`config.mk`:
```
export PLATFORM = ihp-sg13g2
export DESIGN_NAME = crtc_row_dma
export DESIGN_NICKNAME = d
export VERILOG_FILES = /design/src/rtl/crtc_row_dma.sv
export SDC_FILE = /design/constraint.sdc
export NUM_CORES = 2
export LEC_CHECK = 0
export ABC_CLOCK_PERIOD_IN_PS = 3200
export BUFFER_PORTS_ARGS = -buffer_cell sg13g2_buf_2
export CORE_AREA = 20 20 748 751
export CTS_BUF_LIST = sg13g2_buf_16
export DETAILED_ROUTE_END_ITERATION = 10
export DIE_AREA = 0 0 768 771
export PLACE_DENSITY = 0.51
export REMOVE_ABC_BUFFERS = 1
export SKIP_LAST_GASP = 1
export SLEW_MARGIN = 5
export SYNTH_ARGS = -nofsm -noshare
export SYNTH_HDL_FRONTEND = slang
export SYNTH_SLANG_ARGS = --single-unit
```
`constraint.sdc`:
```
create_clock -name clk -period 3.2 [get_ports clk]
set_clock_uncertainty 0.1 [all_clocks]
set_input_delay 0.64 -clock clk [delete_from_list [all_inputs] [get_ports clk]]
set_output_delay 0.64 -clock clk [all_outputs]
set_load 0.01 [all_outputs]
```
`src/rtl/crtc_row_dma.sv`:
```
`default_nettype none
// ============================================================================
// Module   : crtc_row_dma
// Purpose  : CRTC text-row DMA. On each row start it requests the CPU bus and
//            copies ROW_BYTES of VRAM into one bank of a ping-pong row buffer,
//            while the display reads the row fetched previously from the other bank.
//            Define CRTC_DMA_STRETCH_EN to hold busreq WAIT_CYCLES clks after a row.
// Revision : 1.0  initial release
// ============================================================================
module crtc_row_dma #(
  parameter int ADR_W       = 17,
  parameter int ROW_BYTES   = 120,
  parameter int BUF_AW      = 7,
  parameter int WAIT_CYCLES = 1500
) (
  input  logic              clk,
  input  logic              reset,
  input  logic              frame_start,
  input  logic              row_start,
  input  logic              dma_en,
  input  logic [ADR_W-1:0]  base_adr,
  output logic              busreq,
  input  logic              busack,
  output logic [ADR_W-1:0]  ram_adr,
  input  logic [7:0]        ram_data,
  input  logic [BUF_AW-1:0] rd_adr,
  output logic [7:0]        rd_data,
  output logic              busy,
  output logic              overrun,
  output logic              blank
);

`ifdef CRTC_DMA_STRETCH_EN
  localparam bit c_stretch = 1'b1;
`else
  localparam bit c_stretch = 1'b0;
`endif
  localparam bit                c_hold_en = c_stretch && (WAIT_CYCLES > 0);
  localparam logic [BUF_AW-1:0] c_last    = BUF_AW'(ROW_BYTES - 1);

  typedef enum logic [2:0] {
    S_IDLE = 3'd0,
    S_REQ  = 3'd1,
    S_ADDR = 3'd2,
    S_DATA = 3'd3,
    S_HOLD = 3'd4
  } state_t;

  state_t             r_state;
  state_t             w_state_nx;
  logic [ADR_W-1:0]   r_src;
  logic [BUF_AW-1:0]  r_dst;
  logic               r_fill_bank;
  logic               r_overrun;
  logic               w_start_fetch;
  logic               w_wr_en;
  logic               w_hold_done;
  logic [7:0]         row_buf [0:(2**(BUF_AW+1))-1];

  generate
    if (c_hold_en) begin : g_hold
      localparam int c_wait_w = (WAIT_CYCLES > 1) ? $clog2(WAIT_CYCLES) : 1;
      logic [c_wait_w-1:0] r_hold_cnt;

      // Reloaded every cycle outside HOLD, so it holds the full count on entry.
      always_ff @(posedge clk) begin
        if (reset) begin
          r_hold_cnt <= '0;
        end else if (r_state != S_HOLD) begin
          r_hold_cnt <= c_wait_w'(WAIT_CYCLES - 1);
        end else if (r_hold_cnt != '0) begin
          r_hold_cnt <= r_hold_cnt - 1'b1;
        end
      end
      assign w_hold_done = (r_hold_cnt == '0);
    end else begin : g_no_hold
      assign w_hold_done = 1'b1;
    end
  endgenerate

  always_ff @(posedge clk) begin
    if (reset) r_state <= S_IDLE;
    else       r_state <= w_state_nx;
  end

  always_comb begin
    w_state_nx    = r_state;
    w_start_fetch = 1'b0;
    w_wr_en       = 1'b0;
    busy          = (r_state != S_IDLE);
    case (r_state)
      S_IDLE: begin
        if (row_start && dma_en) begin
          w_state_nx    = S_REQ;
          w_start_fetch = 1'b1;
        end
      end
      S_REQ:  if (busack) w_state_nx = S_ADDR;
      S_ADDR: if (busack) w_state_nx = S_DATA;
      S_DATA: begin
        if (busack) begin
          w_wr_en = dma_en && !frame_start;
          if (r_dst == c_last) w_state_nx = c_hold_en ? S_HOLD : S_IDLE;
          else                 w_state_nx = S_ADDR;
        end
      end
      S_HOLD:  if (w_hold_done) w_state_nx = S_IDLE;
      default: w_state_nx = S_IDLE;
    endcase
    // Stop command and frame restart both abandon an in-flight row.
    if (r_state != S_IDLE && (!dma_en || frame_start)) w_state_nx = S_IDLE;
  end

  always_ff @(posedge clk) begin
    if (reset) begin
      r_src       <= '0;
      r_dst       <= '0;
      r_fill_bank <= 1'b0;
      r_overrun   <= 1'b0;
    end else begin
      if (w_start_fetch) begin
        r_fill_bank <= ~r_fill_bank;
        r_dst       <= '0;
      end
      if (w_wr_en) begin
        r_dst <= r_dst + 1'b1;
        r_src <= r_src + 1'b1;
      end
      // Reload wins over a same-cycle row start, so that row begins at base_adr.
      if (frame_start) begin
        r_src     <= base_adr;
        r_overrun <= 1'b0;
      end else if (row_start && busy) begin
        r_overrun <= 1'b1;
      end
    end
  end

  always_ff @(posedge clk) begin
    if (w_wr_en && !reset) row_buf[{r_fill_bank, r_dst}] <= ram_data;
  end

  always_ff @(posedge clk) begin
    if (reset) rd_data <= '0;
    else       rd_data <= row_buf[{~r_fill_bank, rd_adr}];
  end

  assign busreq  = busy && dma_en;
  assign ram_adr = r_src;
  assign overrun = r_overrun;
  assign blank   = ~dma_en;

endmodule
`default_nettype wire

```
==> impl.org <==
** Placed design
- Buffers placed on the I/O ports in this run total 66.
- Dpl hpwl :: 331000 um
- Total instance count after detailed placement :: 9106
- GP Congestion :: 0.474

** Yosys
- Most used flip-flop cell after synthesis :: sg13g2_dfrbpq_1
- In the synthesized netlist, the number of instances is 6591.
- Ys Warns :: 1
- The commonest cells after synthesis are sg13g2_mux2_1, sg13g2_dfrbpq_1, sg13g2_mux4_1.
- Of the post-synthesis cell area, the dominant cell type holds 56.9%.
- Yosys attributes the largest share of cell area to sg13g2_dfrbpq_1, sg13g2_mux2_1, sg13g2_mux4_1.
- FF+latch count, synth :: 2084
- The mapped netlist covers 0.180 sq mm.
- Dominant cell by count in the synthesized netlist :: sg13g2_mux2_1
- The number of different library cells used by synthesis comes to 36.
- Averaged over all synthesized cells, the footprint is 27.2 sq um.
- Summed over all instances, the cell type with the most area after synthesis is sg13g2_dfrbpq_1.
- Sequential cell area fraction in the yosys report :: 56.9%

** Setup path
- Data on the critical path is required at its endpoint by 3400 ps.
- Type of destination of the critical path :: flop
- Startpoint type of the worst setup path :: input pin
- Arr. time, crit path :: 3080 ps
- The critical path is of the in2reg type.
- The startpoint identified for the worst register-to-register timing path is r_dst[0].
- The critical path starts at rd_adr[1].
- The worst register-to-register path ends at row_buf[201][0].
- R2R depth :: 6
- Maximum fanout count along the critical path :: 8
- R2R Setup Slk :: 800 ps

** Floorplan
- Die span in x :: 768 um
- Area enclosed by the die boundary :: 0.592 sq mm
- Initial Utilization :: 34.0%
- I/O pin count :: 67
- The die is 771 um tall.
- TAP cells :: 0
- After floorplanning, the core was divided into 192 placement rows.
- The floorplan step defined a core boundary enclosing 0.528 sq mm.

** CTS
- Post-cts gate resize count :: 0
- The root buffer cell chosen for the clock tree is sg13g2_buf_16.
- CTS tree :: done
- Clock tree synthesis found a total of 2084 sinks.
- H-tree depth :: 6
- Clock-pin slew was measured on the worst setup and hold paths at 30 ps.
- After clock tree synthesis, the setup repair step added 0 buffers.
- No sink is reached through more buffers than the 4 on the longest clock path.
- The clock reaches the later pin of the worst-skew pair after 450 ps.
- Hold_buf cts :: 0
- TritonCTS created 334 clock buffers.

** GRT
- Global routing used 9.27% of the available tracks.
- The via count of the first global-routing pass is 64600.
- The number of antenna violations at the first check in global routing is 9.
- The first global-routing pass estimated 607000 um of wire.
- Maximum number of pins on one net before global-route repair :: 9
- Global routing finished with a remaining overflow of 0.

** Power and ir drop
- The internal portion of the total power is 0.0531 W.
- Net switching fraction of the power :: 15.7%
- Summed over all cells, the static leakage comes to 21000 nW.
- For this design the total switching power over the nets is 0.00989 W.
- Pwr dens :: 293 mW/mm^2
- Of the total power, combinational logic draws 3.7%.
- Sequential group share of total power :: 56.1%
- Power share of the clock group :: 40.2%
- VDD sags by at most 7.32 mV.

** Timing
- For the pin with the worst max-slew slack, the measured transition is 945 ps.
- Maximum achievable frequency :: 347 MHz
- The count of final hold-check violations is 0.
- Final setup violating endpoints :: 0
- For the finished layout, the period the worst path requires is 2880 ps.
- Setup total negative slack on the finished layout was measured at 0 ps.
- Max-slew violations :: 0
- The number of max-fanout violations in the final report is 2.
- The worst pin sits at a relative slew slack of 62.3%.
- Setup repair after global routing left no endpoint under its margin.
- Of the available clock period, the critical path in the final layout requires 90.1%.

** Hold path
- Beginning of the worst hold path :: overrun
- Worst hold endpoint :: overrun
- Counting instances, the worst hold path has a depth of 2.
- Type of the most critical hold path :: reg2reg

** Route
- In the routed layout, each cell is associated on average with a via count of 6.19.
- Metal3 WL post-DR :: 214000 um
- Number of detailed-route iterations in the first pass :: 5
- Detailed routing placed a total of 6570 um of wire on Metal4.
- Highest metal layer with signal wires :: Metal5
- Average routed wire per standard cell :: 46.4 um
- The first routing iteration left 2620 violations.
- After detailed routing, the total wire length is 440000 um.
- The routed layout has 58700 vias.
- For this run, design rule violations remaining after detail routing come to 0.
- Number of antenna-violating nets in the routed design :: 0
- Wl on Metal2 :: 219000 um

** Outcome
- The final reports fail on fanout limit.
- The run finished, with violations left.

** Layout
- Filler cells :: 30400
- In the final design database the tool counted 9480 nets.
- Excluding fillers, the count of instances in the completed layout stands at 9480.
- The area growth from synthesis to layout is 19.7%.
- Fraction of final layout cells sized beyond drive strength 1 :: 10.4%

** Job
- Max-capacitance violation count :: 0
state kept, by name, summed over array words and instances, names as in the netlist:
| register | flops |
|---|---|
| r_fill_bank | 1 |
| overrun | 1 |
| r_dst | 7 |
| row_buf | 2048 |
| r_state | 2 |
| rd_data | 8 |
| ram_adr | 17 |
how the worst max path moves through the flow:
stage / endpoint / slack [ps] / depth (start not counted)
after floorplan: rd_data[6] / 290 / 7
after global placement: rd_data[0] / -380 / 12
after detailed placement: rd_data[0] / -350 / 12
after CTS: rd_data[0] / 230 / 12
after global routing: rd_data[0] / 110 / 12
final: rd_data[0] / 320 / 12
logic make-up (layout without fill, tap and decap cells):
kind of cell,Yosys count,after routing,synth area share [%]
multiplexers,2683,2683,33.2
flip-flops,2084,2084,56.9
buffers and inverters,845,1648,5.10
AND/OR/NAND/NOR,718,718,3.33
AO/OA/AOI/OAI,255,255,1.47
XOR/XNOR,5,5,0.0404
other,1,2087,0.00404
power groups by stage:
stage	Sequential, W	Combinational [W]	Clock (W)
2_1_floorplan	0.0356	0.00107	0
3_3_place_gp	0.0356	0.00232	0
3_5_place_dp	0.0356	0.00233	0
4_1_cts	0.0354	0.00233	0.0254
5_1_grt	0.0353	0.00253	0.0264
6_report	0.0354	0.00235	0.0253
layout make-up:
class | count | area [sq um] | share of cell area (%)
sequential | 2084 | 102000 | 47.5
multi-input combinational | 3661 | 68300 | 31.8
clock buffer | 369 | 16700 | 7.79
tie | 2084 | 15100 | 7.04
timing repair buffer | 1250 | 12500 | 5.81
inverter | 27 | 147 | 0.0684
clock inverter | 2 | 16.3 | 0.00760
antenna | 3 | 16.3 | 0.00760
through the flow:
stage	hold slack [ps]	util (%)	area [sq um]	setup slack [ps]	total power [W]
after CTS	52.4	40.7	215000	227	0.0631
after global placement	177	37.5	198000	-378	0.0380
after floorplan	188	-	186000	290	0.0367
after detailed placement	184	37.5	198000	-354	0.0380
final	195	40.7	215000	317	0.0630
after global routing	77.1	40.7	215000	111	0.0643
placed cells by master (no fill, tap or decap), types with 31 or more instances in the layout:
cell             netlist  routed
sg13g2_nor2_1        210     210
sg13g2_buf_8          70     107
sg13g2_nand2b_1       72      72
sg13g2_buf_2         208     341
sg13g2_buf_4         203     133
sg13g2_nand2_1       211     211
sg13g2_a22oi_1        63      63
sg13g2_mux4_1        548     548
sg13g2_mux2_1       2135    2135
sg13g2_o21ai_1        89      89
sg13g2_tiehi           1    2084
sg13g2_buf_1         335     667
sg13g2_dfrbpq_1     2084    2084
sg13g2_nand3_1        44      44
sg13g2_buf_16          2     371
sg13g2_a21oi_1        58      58
sg13g2_a221oi_1       31      31
routing by layer:
metal,global-route usage (%),vias up
Metal1,-,29900
Metal2,20.6,28100
Metal3,16.7,734
Metal4,0.127,8
Metal5,0,-
critical path, cell delays in order:
cell            delay, ps
sg13g2_buf_2          180
sg13g2_buf_16         140
sg13g2_buf_8           90
sg13g2_inv_1           40
sg13g2_buf_2          240
sg13g2_buf_1          370
sg13g2_mux4_1         250
sg13g2_nor2_1          60
sg13g2_nor4_1         660
sg13g2_buf_1          220
sg13g2_a22oi_1         70
sg13g2_a21oi_1         90
Power figures use the tool's default switching activity.
